$ cat src/rtl/inst_loader_pkg.sv
// Shared types and constants for the UART instruction loader.
// Optional build macro: INST_LOADER_CHECKSUM_EN adds the trailing checksum state.
package inst_loader_pkg;

  localparam int HDR_BYTES         = 4;
  localparam int BYTES_PER_WORD    = 4;
  localparam int DEFAULT_MAX_WORDS = 1024;

  typedef enum logic [2:0] {
    IDLE,
    HDR,
    DATA,
    WR_LAST,
`ifdef INST_LOADER_CHECKSUM_EN
    CSUM,
`endif
    DONE,
    ERR
  } state_e;

endpackage

$ cat src/rtl/inst_loader_if.sv
// Byte-stream input and instruction-memory write port of the loader.
// The master modport is the loader side; the slave modport is the UART/memory side.
interface inst_loader_if #(
  parameter int ADDR_W = 10
);
  logic [7:0]        rx_data;
  logic              rx_valid;
  logic              rx_ready;
  logic              mem_we;
  logic [ADDR_W-1:0] mem_addr;
  logic [31:0]       mem_di;

  modport master (
    input  rx_data, rx_valid,
    output rx_ready, mem_we, mem_addr, mem_di
  );

  modport slave (
    output rx_data, rx_valid,
    input  rx_ready, mem_we, mem_addr, mem_di
  );
endinterface

$ cat src/rtl/inst_loader_word_assembler.sv
// Little-endian byte-to-word packer; word_o/wordValid_o are valid in the cycle
// the final byte is presented, so the caller can act without an extra stage.
module word_assembler
  import inst_loader_pkg::*;
#(
  parameter int NBYTES = BYTES_PER_WORD
) (
  input  logic                clk,
  input  logic                rstn,
  input  logic                clear_i,
  input  logic                byteValid_i,
  input  logic [7:0]          byte_i,
  output logic                wordValid_o,
  output logic [NBYTES*8-1:0] word_o
);

  localparam int IDX_W  = $clog2(NBYTES);
  localparam int PACK_W = (NBYTES - 1) * 8;

  logic [PACK_W-1:0] pack_q, pack_d;
  logic [IDX_W-1:0]  idx_q, idx_d;

  // Bytes shift in from the top so the first byte ends up in the low lane.
  always_comb begin
    pack_d = pack_q;
    idx_d  = idx_q;
    if (clear_i) begin
      pack_d = '0;
      idx_d  = '0;
    end else if (byteValid_i) begin
      pack_d = {byte_i, pack_q[PACK_W-1:8]};
      idx_d  = idx_q + 1'b1;
    end
  end

  always_ff @(posedge clk) begin
    if (!rstn) begin
      pack_q <= '0;
      idx_q  <= '0;
    end else begin
      pack_q <= pack_d;
      idx_q  <= idx_d;
    end
  end

  assign wordValid_o = byteValid_i && (idx_q == IDX_W'(NBYTES - 1));
  assign word_o      = {byte_i, pack_q};

endmodule

$ cat src/rtl/inst_loader.sv
// Loads a length-prefixed program from a UART byte stream into instruction memory.
// Define INST_LOADER_CHECKSUM_EN to require a trailing XOR checksum byte.
module inst_loader
  import inst_loader_pkg::*;
#(
  parameter int ADDR_W    = 10,
  parameter int MAX_WORDS = DEFAULT_MAX_WORDS
) (
  input  logic                 clk,
  input  logic                 rstn,
  input  logic                 start,
  inst_loader_if.master        bus,
  output logic                 busy,
  output logic                 done,
  output logic                 error
);

  state_e            state_q, state_d;
  logic [31:0]       numWords_q, numWords_d;
  logic [ADDR_W:0]   wordCnt_q, wordCnt_d;
  logic              memWe_q, memWe_d;
  logic [ADDR_W-1:0] memAddr_q, memAddr_d;
  logic [31:0]       memDi_q, memDi_d;
`ifdef INST_LOADER_CHECKSUM_EN
  logic [7:0]        csum_q, csum_d;
`endif

  logic        rxReady, accept, startLoad;
  logic        hdrValid, dataValid;
  logic [31:0] hdrWord, dataWord;

  assign rxReady   = (state_q == HDR) || (state_q == DATA)
`ifdef INST_LOADER_CHECKSUM_EN
                   || (state_q == CSUM)
`endif
                   ;
  assign accept    = bus.rx_valid && rxReady;
  assign startLoad = start && ((state_q == IDLE) || (state_q == DONE) || (state_q == ERR));

  word_assembler #(.NBYTES(HDR_BYTES)) u_hdr (
    .clk(clk), .rstn(rstn), .clear_i(startLoad),
    .byteValid_i(accept && (state_q == HDR)), .byte_i(bus.rx_data),
    .wordValid_o(hdrValid), .word_o(hdrWord)
  );

  word_assembler #(.NBYTES(BYTES_PER_WORD)) u_data (
    .clk(clk), .rstn(rstn), .clear_i(startLoad),
    .byteValid_i(accept && (state_q == DATA)), .byte_i(bus.rx_data),
    .wordValid_o(dataValid), .word_o(dataWord)
  );

  always_comb begin
    state_d    = state_q;
    numWords_d = numWords_q;
    wordCnt_d  = wordCnt_q;
    memWe_d    = 1'b0;
    memAddr_d  = memAddr_q;
    memDi_d    = memDi_q;
`ifdef INST_LOADER_CHECKSUM_EN
    csum_d     = csum_q;
`endif
    case (state_q)
      IDLE, DONE, ERR: begin
        if (start) begin
          state_d   = HDR;
          wordCnt_d = '0;
`ifdef INST_LOADER_CHECKSUM_EN
          csum_d    = '0;
`endif
        end
      end
      HDR: begin
        if (hdrValid) begin
          numWords_d = hdrWord;
          if (hdrWord == 32'd0)
`ifdef INST_LOADER_CHECKSUM_EN
            state_d = CSUM;
`else
            state_d = DONE;
`endif
          else if (hdrWord > 32'(MAX_WORDS))
            state_d = ERR;
          else
            state_d = DATA;
        end
      end
      DATA: begin
`ifdef INST_LOADER_CHECKSUM_EN
        if (accept) csum_d = csum_q ^ bus.rx_data;
`endif
        // The write is registered so mem_di stays stable while the next word streams in.
        if (dataValid) begin
          memWe_d   = 1'b1;
          memAddr_d = wordCnt_q[ADDR_W-1:0];
          memDi_d   = dataWord;
          wordCnt_d = wordCnt_q + 1'b1;
          if (32'(wordCnt_q) + 32'd1 == numWords_q) state_d = WR_LAST;
        end
      end
      WR_LAST: begin
`ifdef INST_LOADER_CHECKSUM_EN
        state_d = CSUM;
`else
        state_d = DONE;
`endif
      end
`ifdef INST_LOADER_CHECKSUM_EN
      CSUM: begin
        if (accept) state_d = (bus.rx_data == csum_q) ? DONE : ERR;
      end
`endif
      default: state_d = IDLE;
    endcase
  end

  always_ff @(posedge clk) begin
    if (!rstn) begin
      state_q    <= IDLE;
      numWords_q <= '0;
      wordCnt_q  <= '0;
      memWe_q    <= 1'b0;
      memAddr_q  <= '0;
      memDi_q    <= '0;
`ifdef INST_LOADER_CHECKSUM_EN
      csum_q     <= '0;
`endif
    end else begin
      state_q    <= state_d;
      numWords_q <= numWords_d;
      wordCnt_q  <= wordCnt_d;
      memWe_q    <= memWe_d;
      memAddr_q  <= memAddr_d;
      memDi_q    <= memDi_d;
`ifdef INST_LOADER_CHECKSUM_EN
      csum_q     <= csum_d;
`endif
    end
  end

  assign bus.rx_ready = rxReady;
  assign bus.mem_we   = memWe_q;
  assign bus.mem_addr = memAddr_q;
  assign bus.mem_di   = memDi_q;
  assign busy  = rxReady || (state_q == WR_LAST);
  assign done  = (state_q == DONE);
  assign error = (state_q == ERR);

endmodule

$ cat src/flat_wrapper.sv
// flat-port wrapper written by rule: the top's interface ports become plain ports
module inst_loader_flat import inst_loader_pkg::*;
#(
  parameter int ADDR_W    = 10,
  parameter int MAX_WORDS = DEFAULT_MAX_WORDS
)
  (clk, rstn, start, busy, done, error, bus_rx_data, bus_rx_valid, bus_rx_ready, bus_mem_we, bus_mem_addr, bus_mem_di);
  inst_loader_if #(.ADDR_W(ADDR_W)) bus_i ();
  input  logic clk;
  input  logic rstn;
  input  logic start;
  output logic busy;
  output logic done;
  output logic error;
  input wire logic [$bits(bus_i.rx_data)-1:0] bus_rx_data;
  input wire logic [$bits(bus_i.rx_valid)-1:0] bus_rx_valid;
  output wire logic [$bits(bus_i.rx_ready)-1:0] bus_rx_ready;
  output wire logic [$bits(bus_i.mem_we)-1:0] bus_mem_we;
  output wire logic [$bits(bus_i.mem_addr)-1:0] bus_mem_addr;
  output wire logic [$bits(bus_i.mem_di)-1:0] bus_mem_di;
  assign bus_i.rx_data = bus_rx_data;
  assign bus_i.rx_valid = bus_rx_valid;
  assign bus_rx_ready = bus_i.rx_ready;
  assign bus_mem_we = bus_i.mem_we;
  assign bus_mem_addr = bus_i.mem_addr;
  assign bus_mem_di = bus_i.mem_di;
  inst_loader #(.ADDR_W(ADDR_W), .MAX_WORDS(MAX_WORDS)) u_core (.clk(clk), .rstn(rstn), .start(start), .bus(bus_i), .busy(busy), .done(done), .error(error));
endmodule
$ cat config.mk
export PLATFORM = asap7
export DESIGN_NAME = inst_loader_flat
export DESIGN_NICKNAME = d
export VERILOG_FILES = /design/src/rtl/inst_loader_pkg.sv /design/src/rtl/inst_loader_if.sv /design/src/rtl/inst_loader_word_assembler.sv /design/src/rtl/inst_loader.sv /design/src/flat_wrapper.sv
export SDC_FILE = /design/constraint.sdc
export NUM_CORES = 1
export LEC_CHECK = 0
export ABC_CLOCK_PERIOD_IN_PS = 450
export BUFFER_PORTS_ARGS = -buffer_cell BUFx3_ASAP7_75t_R
export CORE_ASPECT_RATIO = 1.25
export CORE_MARGIN = 1.5
export CORE_UTILIZATION = 50
export CORNER = TC
export DETAILED_ROUTE_END_ITERATION = 6
export PLACE_DENSITY = 0.7
export SYNTH_ARGS = -nofsm -noshare
export SYNTH_HDL_FRONTEND = slang
export SYNTH_SLANG_ARGS = --single-unit
$ cat constraint.sdc
# times in ps, capacitances in fF
create_clock -name clk -period 450 [get_ports clk]
set_input_delay 22.5 -clock clk [delete_from_list [all_inputs] [get_ports clk]]
set_output_delay 22.5 -clock clk [all_outputs]
set_load 1 [all_outputs]
== After elaboration in Yosys (flattened, before gate mapping) ==
Index checks and enable logic that the tools add are counted.

* Add/subtract/negate cells: 4
* $lt $le $gt $ge: 1
* Eq/ne operators: 12
* Mux-type cells: 11
* Bitwise gates (word level): 1
* Reductions and logical operators: 20

{| class="wikitable"
|+ Operator list
! cell !! number
|-
| $eq 32x32->1 || 1
|-
| $gt 32x11->1 const B || 1
|-
| $logic_not 32->1 || 1
|-
| $mux 11 || 2
|-
| $pmux 11 s2 || 1
|-
| $mux 3 || 6
|-
| $add 11x1->12 const B || 1
|-
| $pmux 3 s4 || 1
|-
| $add 11x1->11 const B || 1
|-
| $eq 3x2->1 const B || 2
|-
| $eq 3x3->1 const B || 2
|-
| $logic_and 1x1->1 || 6
|-
| $reduce_and 2->1 || 3
|-
| $add 2x1->2 const B || 2
|-
| $eq 2x2->1 const B || 2
|-
| $logic_or 1x1->1 || 4
|-
| $ne 2x1->1 const B || 2
|-
| $ne 2x2->1 const B || 2
|-
| $reduce_and 4->1 || 1
|-
| $eq 3x1->1 const B || 1
|-
| $logic_not 3->1 || 1
|-
| $reduce_and 3->1 || 1
|-
| $reduce_or 3->1 || 1
|-
| $reduce_bool 2->1 || 1
|-
| 3 further kinds || 3
|}

* Bits in registers: 141
* Bits of input ports: 12
* Word-level logic and storage cells: 59

== Longest topological paths before layout ==
Gate-level depths: netlist of run 1.

* Depth after elaboration: 7
* Depth in mapped cells: 9

== By module ==
From an unflattened synthesis of run 1, not the netlist that was laid out.

* Cells, all modules: 711
* Area, all modules: 92.816 um2

{| class="wikitable"
|+ Modules (own cells, without submodules)
! module !! instances !! cells each !! area an instance (um2) !! seq. area each (um2)
|-
| inst_loader || 1 || 463 || 60.799 || 25.952
|-
| word_assembler || 2 || 124 || 16.009 || 7.582
|}

== Least setup slack after synthesis of run 1 ==
Ideal clock, no wire load.

* Path kind: reg2reg
* From: reg u_core.wordCnt_q[4]
* To: reg u_core.state_q[0]
* Library setup time: 17.9 ps
* Arrival: 301.6 ps
* Required time: 432.1 ps
* Setup slack: 130.5 ps
* Stages on the path, launching flop included: 9
* Path buffers: 2
* Period minus slack after synthesis: 319.5 ps
* Path through: DFFHQNx1 -> BUFx6f -> OR5x1 -> BUFx6f -> OA211x2 -> OR5x1 -> AOI211x1 -> AND5x1 -> OA21x2

* Cells in the longest elaborated chain, start to end: 4

{| class="wikitable"
|+ RTL lines
! item !! line !! source
|-
| from (decl) || inst_loader.sv:20 || <nowiki>logic [ADDR_W:0] wordCnt_q, wordCnt_d;</nowiki>
|-
| from (signal assigned) || inst_loader.sv:130 || <nowiki>wordCnt_q <= wordCnt_d;</nowiki>
|-
| $add 11x1->12 || inst_loader.sv:97 || <nowiki>if (32'(wordCnt_q) + 32'd1 == numWords_q) state_d = WR_LAST;</nowiki>
|-
| $eq 32x32->1 || inst_loader.sv:97 ||
|-
| $ne 2x2->1 (no source line) || - ||
|-
| $reduce_and 4->1 (no source line) || - ||
|-
| to (signal assigned) || inst_loader.sv:128 || <nowiki>state_q <= state_d;</nowiki>
|-
| to (decl) || inst_loader.sv:18 || <nowiki>state_e state_q, state_d;</nowiki>
|}

No other way between the ends.
A chain may end at the register's enable or synchronous reset.

== Worst setup path in the final report of run 1 ==
* From: reg u_core.wordCnt_q[1]
* To: reg u_core.state_q[0]

The elaborated chain is that of the path after synthesis.

==> metrics.txt, run 1 <==
Net Count, Synth 724; 1st-iter DRT viols 255; status finished, final reports clean; Setup Crit Path Kind reg -> reg; Setup violations, final 0; die extent in x 15.2 um; vias in the first global route 5837; slowest stage delay, CP 87 ps; vias 6180; full die area 277 um^2; GPL Wtd Cong between 0.5 and 0.6; Initial Utilization approximately half; Worst slew margin 36.5%; Synth Instances 712; most frequent cells in the layout DFFHQNx1, OA211x2, NAND2x1, INVx1, BUFx3; unrepaired setup endpoints after global routing no; largest net degree at the start of global routing 83; fin crit share 81.4%; worst path cell trace OR5x1 > OA211x2 > OR5x1 > AOI211x1 > AND5x1 > OA21x2; PwrDens 7910 mW/mm^2; Slew Limit Fails 0; Worst Max-Slew Pin Slew 203 ps; Clock Pin Slew Worst Setup and Hold Paths 15 ps; final worst-path setup slack 83.5 ps; first-pass GRT wire length 2850 um; Max-cap violations 0; critical-path maximum fanout 10; startpoint types flip-flop; Core Region 184 um^2; worst skew pair latency 83 ps; CTS Root Cell BUFx4; Die Y roughly 18 um; Critical Path End Type flip-flop; Leakage 109 nW; drt total wl 1750 um; slowest CP cell OR5x1; area fraction in compound gates after synthesis between 20% and 30%; most numerous cell on the critical path OR5x1; CP Data Arrival Time between 400 and 500 ps; vias per inst 6.99; Simple-Gate Fraction of Synth Area between 20 and 25%; post-layout min period 366 ps; IO buf count 58; Post-route DRC 0; synth warn 1; H-Tree Depth 4; Hold Crit Class in -> reg; Peak VDD IR 3.02 mV; FF+latch count, synth approximately 140; Adder-Cell Fraction of Synth Area 0%; synth unique cells 30; Netlist Area Pre-Place 93.0 um^2; post-route ant nets 0; Post-Syn Area per Cell 0.131 um^2; sequential share of the synthesized area 44.2%; cts bufs inserted 17; DR pass1 iterations 3; worst slack at placement between 80 and 90 ps; XOR/XNOR Fraction of Synth Area under 10%; CTS sink count 141; Clock Skews approximately 5.3 ps; total global-route track usage 7.77%; Critical Path RT 519 ps; CTS max path bufs 2; wl on M2 703 um; area grow syn2layout 12.9%; Diodes inserted 0; post-DR wirelength/cell 1.98 um; I/O pins 59; dpl hpwl 1160 um; grt ovf 0; final setup TNS 0 ps; Final Hold Vio Count 0; Net count, final 775; largest family of logic cells by synthesized area simple AND/OR/NAND/NOR gates; share of post-route cells with drive strength above 1 a little under 40%; # rows 56; commonest non-fill, non-tap cell in the layout DFFHQNx1; wire length on M4 about 130 um; Fmax 2730 MHz; routed length on M3 887 um; TritonCTS clock tree built
flip-flops by register name, indices dropped and copies added, names as in the netlist:
signal / count
u_core.state_q: 3
u_core.numWords_q: 32
u_core.bus.mem_addr: 10
u_core.bus.mem_we: 1
u_core.u_hdr.pack_q: 24
u_core.u_data.idx_q: 2
u_core.bus.mem_di: 32
u_core.wordCnt_q: 11
u_core.u_data.pack_q: 24
u_core.u_hdr.idx_q: 2
layout make-up:
class                      count  area [um^2]
inverter                     102         4.46
tap                          112         3.27
multi-input combinational    411         42.8
sequential                   141         41.1
fill                         930         78.7
timing repair buffer          90         7.71
clock buffer                  26         5.47
clock inverter                 2        0.146
where the power goes:
group	internal, mW	switching [mW]	leakage, nW
combinational	0.0235	0.0295	69.4
clock	0.254	0.139	8.36
sequential	0.380	0.00513	30.9
cells in the mapped netlist (all sizes together):
| master | count | share of area, % |
|---|---|---|
| NAND2 | 125 | 12 |
| XOR2 | 4 | 0.69 |
| AOI211 | 2 | 0.38 |
| AND4 | 13 | 1.4 |
| DFFHQN | 141 | 44 |
| NOR3 | 7 | 1.2 |
| AO32 | 1 | 0.13 |
| OA211 | 127 | 16 |
| XNOR2 | 7 | 1.2 |
| AND5 | 3 | 0.38 |
| OAI21 | 5 | 0.63 |
| OA31 | 1 | 0.24 |
| OR3 | 21 | 2.0 |
| AO21 | 8 | 0.75 |
| NOR2 | 11 | 1.0 |
| OA21 | 18 | 2.0 |
| BUF | 58 | 5.0 |
| AO221 | 1 | 0.16 |
| OR5 | 4 | 0.50 |
| AO31 | 1 | 0.25 |
| AND3 | 13 | 1.2 |
| AOI21 | 11 | 1.4 |
| AND2 | 9 | 0.85 |
| INV | 102 | 4.8 |
| OR2 | 11 | 1.0 |
| OR4 | 8 | 0.88 |
cell families after synthesis:
| kind of cell | Yosys count |
|---|---|
| compound gates | 175 |
| xor+xnor | 11 |
| buf+inv | 160 |
| flops | 141 |
| simple gates | 225 |
critical path, delay by kind of cell (launching register included):
family | cells | cell delay [ps]
simple gates | 3 | 177
compound gates | 3 | 89
flops | 1 | 83
final timing paths:
| path | end | start | cells past startpoint | slack (ps) |
|---|---|---|---|---|
| min | u_core.state_q[2] | start | 5 | 2 |
| min reg2reg | u_core.bus.mem_addr[0] | u_core.bus.mem_addr[0] | 1 | 59 |
| max reg2reg | u_core.state_q[0] | u_core.wordCnt_q[1] | 6 | 84 |
| max | u_core.state_q[0] | u_core.wordCnt_q[1] | 6 | 84 |
metrics by stage:
stage	cell area [um^2]	power, mW	cells	utilization [%]	hold WS, ps
finish	105	0.831	884	57.1	2.34
global route	105	0.848	884	57.1	0.476
CTS	105	0.834	884	57.1	0.558
detailed placement	98.0	0.446	837	53.3	59.5
global placement	98.0	0.446	837	53.3	59.0
floorplan	93.0	0.437	712	-	41.9
layer usage:
metal	share of wire, %	GRT usage, %
M3	51	15.9
M2	40	17.8
M4	7.4	2.31
M5	1.7	1.79
M7	0	0
M6	0	0
timing repair:
action                                 4_1_cts  5_1_grt
setup buffers                                0        0
endpoints found under the hold margin       41        0
gates resized for setup                      0        0
hold buffers                                19        0
Power figures use the tool's default switching activity.
==> inputs of run 2 (changes only) <==
Settings changed: ABC_AREA set to 1, ABC_CLOCK_PERIOD_IN_PS 450 to 310, PLACE_DENSITY 0.7 to 0.73.
Clock period 450 ps to 310 ps, I/O delays scaled along.
==> run 2 against run 1 <==
- area after synthesis increased by 4.1%
- clock skew increased by 1.7 ps
- sequential power increased by 49%
- hold slack improved by 2.7 ps
- global-route usage decreased by 0.15 points
- flip-flop and latch count unchanged
- worst setup slack got worse by 84 ps
- the run now ends with setup timing unresolved
==> metrics.txt, run 2 <==
Core Region 191 um^2 (+4.0%); Initial Utilization 50.7% (about the same); Setup Crit Path Kind reg -> reg; Critical Path End Type flip-flop; fin util 59.3% (+2.2 points); share of post-route cells with drive strength above 1 46.2% (+7.7 points); startpoint types flip-flop; worst slack at placement -1.31 ps (-90.7 ps); I/O pins 59 (unchanged); post-DR wirelength/cell 1.80 um (-8.9%); Diodes inserted 0 (unchanged); synth unique cells 29 (-3.3%); final worst-path setup slack -0.426 ps (-83.9 ps); Critical Path RT 385 ps (-133 ps); area grow syn2layout 17.1%; FF+latch count, synth 141 (unchanged); sequential share of the synthesized area 42.5% (-1.7 points); Worst slew margin 64.9% (+28 points); Max-cap violations 0 (unchanged); H-Tree Depth 4 (unchanged); cell count of the worst hold path 5 (unchanged); Netlist Area Pre-Place 96.8 um^2 (+4.1%); Hold Crit Class in -> reg; post-route ant nets 0 (unchanged); Fmax 3220 MHz (+18%); CTS sink count 141 (unchanged); Leakage 116 nW (+6.4%); worst skew pair latency 86 ps (+3 ps); fin crit share 100% (+19 points); TritonCTS clock tree built; Peak VDD IR 4.38 mV (+45%); die extent in x 15.4 um (+1.6%); most frequent cells in the layout OA21x2, DFFHQNx1, INVx1, BUFx3, NAND2x1; Net Sw Frac 24.5% (+3.6 points); Post-Syn Area per Cell 0.127 um^2 (-3.0%); Clock Skews 7.02 ps (+1.72 ps); vias 6488 (+5.0%); DR pass1 iterations 4 (+1); NetSw 0.348 mW (+100%); Post-route DRC 0 (unchanged); failing checks setup timing; R2R cell count 11 (+5); Reg power frac 40.6% (-5.8 points); 1st-iter DRT viols 63 (-75%); asr flop ratio synth 0% (unchanged); unrepaired setup endpoints after global routing yes; commonest non-fill, non-tap cell in the layout OA21x2; status complete, but fails checks; dpl hpwl 1290 um (+11%); largest net degree at the start of global routing 53 (-36%); Clock Pin Slew Worst Setup and Hold Paths 15 ps (about the same); Slew Limit Fails 0 (unchanged); Net Count, Synth 776 (+7.2%); drt total wl 1770 um (+1.0%); vias in the first global route 6100 (+4.5%); Cell Int Power 1.07 mW (+63%); most common cell in the netlist OA21x2; grt ovf 0 (unchanged); Post-synth top cells OA21x2, DFFHQNx1, INVx1; Min Hold Slack 5.06 ps (+2.72 ps); CP Data Arrival Time 386 ps (-49 ps); slowest stage delay, CP 61 ps (-26 ps); critical-path maximum fanout 6 (-4); Worst Max-Slew Pin Slew 112 ps (-91.0 ps); Final Hold Vio Count 0 (unchanged); Synth Flop Type DFFHQNx1; post-layout min period 310 ps (-56.1 ps); CTS max path bufs 2 (unchanged); total global-route track usage 7.62% (-0.15 points); Clk pwr share 44.3% (-3.0 points); vias per inst 6.62 (-5.3%); cts bufs inserted 17 (unchanged); final setup TNS -0.426 ps (-0.426 ps); PwrDens 12500 mW/mm^2 (+58%); CTS Root Cell BUFx4; area leader, netlist DFFHQNx1; synth warn 1 (unchanged); slowest CP cell DFFHQNx1; top area cells in the synthesized netlist DFFHQNx1, OA21x2, INVx1, NAND2x1, AOI21x1; worst path cell trace BUFx3 > XOR2x2 > XOR2x2 > NAND2x1 > NOR2x1 > NAND2x1 > NOR2x1 > NAND3x1 > OAI21x1 > NAND3x1 > AOI21x1; Synth Instances 764 (+7.3%); GPL Wtd Cong 0.529 (+1.9%); first-pass GRT wire length 2890 um (+1.5%); Setup violations, final 1 (+1); IO buf count 58 (unchanged); post-synth top area share 42.5% (-1.7 points); # rows 57 (+1.8%); Net count, final 865 (+12%); full die area 287 um^2 (+3.4%); Combinational Power Share 15.1% (+8.7 points); Die Y 18.6 um (+1.7%)
run 2: cell count changes after synthesis, moves of 9 or more:
cell,change
INVx1,+32
XOR2x2,+12
AO21x1,+22
OR2x2,-10
OA211x2,-124
BUFx2,-9
OA21x2,+189
AOI21x1,+23
OAI21x1,+10
NOR2x1,+19
OR3x1,-18
NAND3x1,+11
NAND2x1,-76
run 2: metrics by stage:
stage,std cells,total power [mW],area [um^2]
floorplan,764,0.769,96.9
global placement,924,0.797,105
detailed placement,924,0.800,105
CTS,976,1.42,113
global route,980,1.45,113
finish,980,1.42,113
run 2: critical path: cells and delay by family (launching register included):
family | cells | cell delay, ps
and+or+nand+nor | 6 | 97
buffers and inverters | 1 | 34
DFF | 1 | 61
AOI/OAI and AO/OA | 2 | 35
xor gates and xnor gates | 2 | 71
run 2: repair_timing:
| item | 4_1_cts | 5_1_grt |
|---|---|---|
| setup buffers | 1 | 3 |
| pin swaps | 1 | 6 |
| resized for setup | 2 | 3 |
| setup endpoints to repair | 3 | 5 |
| hold buffers | 19 | 1 |
| endpoints found under the hold margin | 51 | 1 |
run 2: kinds of logic (layout without fill, tap and decap cells):
| logic type | after synthesis | count (layout) | share of synthesized area, % |
|---|---|---|---|
| XOR/XNOR | 16 | 16 | 2.65 |
| AND/OR/NAND/NOR | 130 | 130 | 13.4 |
| buffers and inverters | 183 | 285 | 9.91 |
| flip-flops | 141 | 141 | 42.5 |
| AO/OA/AOI/OAI | 294 | 294 | 31.6 |
run 2: layout make-up:
type                       instances  area, um^2
clock buffer                      25        5.72
inverter                         139        6.25
multi-input combinational        440        46.2
timing repair buffer             114        9.93
tap                              114        3.32
clock inverter                     7       0.846
fill                             939        77.8
sequential                       141        41.1
run 2: per-layer routing:
metal	vias to the layer above	share of wire, %	wire [um]	GRT usage, %
M7	-	0	0	0
M6	0	0	0	0
M5	0	1.9	33	1.85
M4	39	6.1	107	2.21
M3	234	52	920	16.3
M2	3573	40	706	16.5
M1	2642	-	-	-
run 2: path summary, 6_finish.rpt:
| kind | slack, ps | end | from |
|---|---|---|---|
| worst max register to register | -0.4 | u_core.state_q[2] | u_core.wordCnt_q[0] |
| worst min register to register | 54 | u_core.numWords_q[21] | u_core.numWords_q[21] |
| worst min-delay path | 5 | u_core.u_hdr.idx_q[0] | bus_rx_valid |
| worst max-delay path | -0.4 | u_core.state_q[2] | u_core.wordCnt_q[0] |
run 2: power groups by stage:
| stage | Combinational [mW] | Clock, mW | Sequential, mW |
|---|---|---|---|
| 2_1_floorplan | 0.177 | 0 | 0.592 |
| 3_3_place_gp | 0.205 | 0 | 0.592 |
| 3_5_place_dp | 0.207 | 0 | 0.592 |
| 4_1_cts | 0.212 | 0.631 | 0.576 |
| 5_1_grt | 0.224 | 0.648 | 0.575 |
| 6_report | 0.214 | 0.628 | 0.575 |
==> inputs of run 3 (changes only) <==
Settings changed: MAX_ROUTING_LAYER set to M5.
==> run 3 against run 2 <==
- the flow still finishes with violations (setup timing)
- critical path depth shrank 1
- clock power fell by 14%
- flip-flop and latch count unchanged
- global-route usage increased by 2.5 points
- utilization fell by 0.62 points
- worst setup slack worse by 2.7 ps
- cell count fell by 0.20%
- register-to-register slack got worse by 3 ps
==> metrics.txt, run 3 (synthesis results as in run 2) <==
largest net degree at the start of global routing 53 (unchanged); HP Start bus_rx_data[1]; Setup Crit Path Kind reg -> reg; startpoint types flip-flop; non-filler cells, final 978 (-0.20%); post-route ant nets 0 (unchanged); Diodes inserted 0 (unchanged); Core Region 191 um^2 (unchanged); I/O pins 59 (unchanged); worst r2r src u_core.wordCnt_q[2]; area grow syn2layout 15.9%; status complete, but fails checks; grt ovf 0 (unchanged); R2R cell count 10 (-1); Worst Max-Slew Pin Slew 112 ps (-0.771 ps); total global-route track usage 10.1% (+2.5 points); drt total wl 1780 um (+0.68%); Initial Utilization 50.7% (unchanged); IO buf count 58 (unchanged); Die Y 18.6 um (unchanged); TritonCTS clock tree built; Critical Path Source u_core.wordCnt_q[2]; 1st-iter DRT viols 92 (+46%); CP Data Arrival Time 380 ps (-6 ps); placed insts 924 (unchanged); CTS max path bufs 2 (unchanged); most frequent cells in the layout OA21x2, DFFHQNx1, INVx1, BUFx3, NAND2x1; # rows 57 (unchanged); Hold Crit Class in -> reg; vias 6490 (+0.031%); fin crit share 101% (+0.89 points); DR pass1 iterations 2 (-2); Peak VDD IR 4.10 mV (-6.4%); Slew Limit Fails 0 (unchanged); Net count, final 863 (-0.23%); commonest non-fill, non-tap cell in the layout OA21x2; final instance area 112 um^2 (-1.0%); cell count of the worst hold path 4 (-1); Leakage 114 nW (-1.8%); Critical Path End Type flip-flop; failing checks setup timing; post-DR wirelength/cell 1.82 um (+0.88%); unrepaired setup endpoints after global routing yes; Final Hold Vio Count 0 (unchanged); Fmax 3190 MHz (-0.88%); first-pass GRT wire length 2940 um (+1.8%); final worst-path setup slack -3.17 ps (-2.75 ps); share of post-route cells with drive strength above 1 46.1% (-0.12 points); Critical Path RT 377 ps (-8 ps); CTS Root Cell BUFx4; Clock Skews 5.17 ps (-1.86 ps); layout filler cell count 956 (+1.8%); FF-to-FF End u_core.state_q[1]; dpl cell area 105 um^2 (unchanged); H-Tree Depth 4 (unchanged); vias per inst 6.64 (+0.24%); Worst R2R Setup Slack -3 ps (-3 ps); Worst slew margin 65.1% (+0.24 points); Post-route DRC 0 (unchanged); vias in the first global route 6196 (+1.6%); worst skew pair latency 84 ps (-2 ps); Setup violations, final 3 (+2); post-layout min period 313 ps (+2.75 ps); dpl hpwl 1290 um (about the same); end of the worst hold path u_core.numWords_q[25]; full die area 287 um^2 (unchanged); critical-path maximum fanout 4 (-2); Clock Pin Slew Worst Setup and Hold Paths 16 ps (about the same); die extent in x 15.4 um (unchanged); GPL Wtd Cong 0.573 (+8.4%); cts bufs inserted 17 (unchanged); CTS sink count 141 (unchanged); PwrDens 11800 mW/mm^2 (-5.2%); Max-cap violations 0 (unchanged)
[run 3: cell types whose count changed in the layout (fill, tap and decap cells not counted), sizes merged]
cell  delta
INV      +2
BUF      -4
[run 3: layer usage]
metal  global-route usage (%)  vias up  wire length [um]
M3                       16.2      231               905
M1                          -     2638                 -
M2                       17.1     3577               728
M4                       1.86       44                96
M7                          -        -                 0
M6                          -        0                 0
M5                       2.49        0                49
[run 3: worst max-delay path, cell delays in order, from the launching register on]
cell	delay, ps
DFFHQNx1	70
NOR2x2	26
NAND3x1	28
NOR2x1	22
XOR2x2	39
XOR2x2	30
INVx1	12
NAND2x1	11
OAI21x1	26
NAND3x1	16
AOI21x1	14
[run 3: worst max path at each step]
stage / endpoint / cells past startpoint
floorplan: u_core.wordCnt_q[8] / 13
global placement: u_core.state_q[2] / 10
detailed placement: u_core.state_q[2] / 10
CTS: u_core.state_q[2] / 11
global route: u_core.state_q[1] / 11
finish: u_core.state_q[1] / 10
[run 3: power breakdown]
group | switching (mW) | leakage (nW) | total [mW] | internal [mW]
Sequential | 0.0126 | 30.9 | 0.576 | 0.563
Combinational | 0.109 | 74.9 | 0.214 | 0.105
Clock | 0.226 | 7.71 | 0.540 | 0.314
[run 3: timing repair]
item                                    in CTS  in global routing
gates cloned                                 0                  0
hold buffers                                19                  0
endpoints found under the setup margin       3                  6
hold endpoints to repair                    53                  0
gates resized for setup                      2                  2
pin swaps                                    4                  2
setup buffers                                2                  1
[run 3: area by class of cell]
| cell class | instances | area (um^2) | share of cell area (%) |
|---|---|---|---|
| inverter | 139 | 6.25 | 5.58 |
| tap | 114 | 3.32 | 2.96 |
| multi-input combinational | 440 | 46.2 | 41.2 |
| clock buffer | 23 | 4.51 | 4.02 |
| timing repair buffer | 112 | 9.75 | 8.69 |
| clock inverter | 9 | 1.05 | 0.936 |
| sequential | 141 | 41.1 | 36.6 |
[run 3: through the flow]
step	power [mW]	hold WS (ps)	TNS (ps)	utilization (%)	setup WS, ps
6_report	1.33	5.09	-7.05	58.7	-3.17
5_1_grt	1.36	0.255	-42.0	58.7	-13.9
4_1_cts	1.33	2.77	0	58.6	1.09
3_5_place_dp	0.800	54.0	-0.00874	54.9	-0.00874
3_3_place_gp	0.797	53.3	0	54.9	3.89
2_1_floorplan	0.769	34.9	-105	-	-13.2
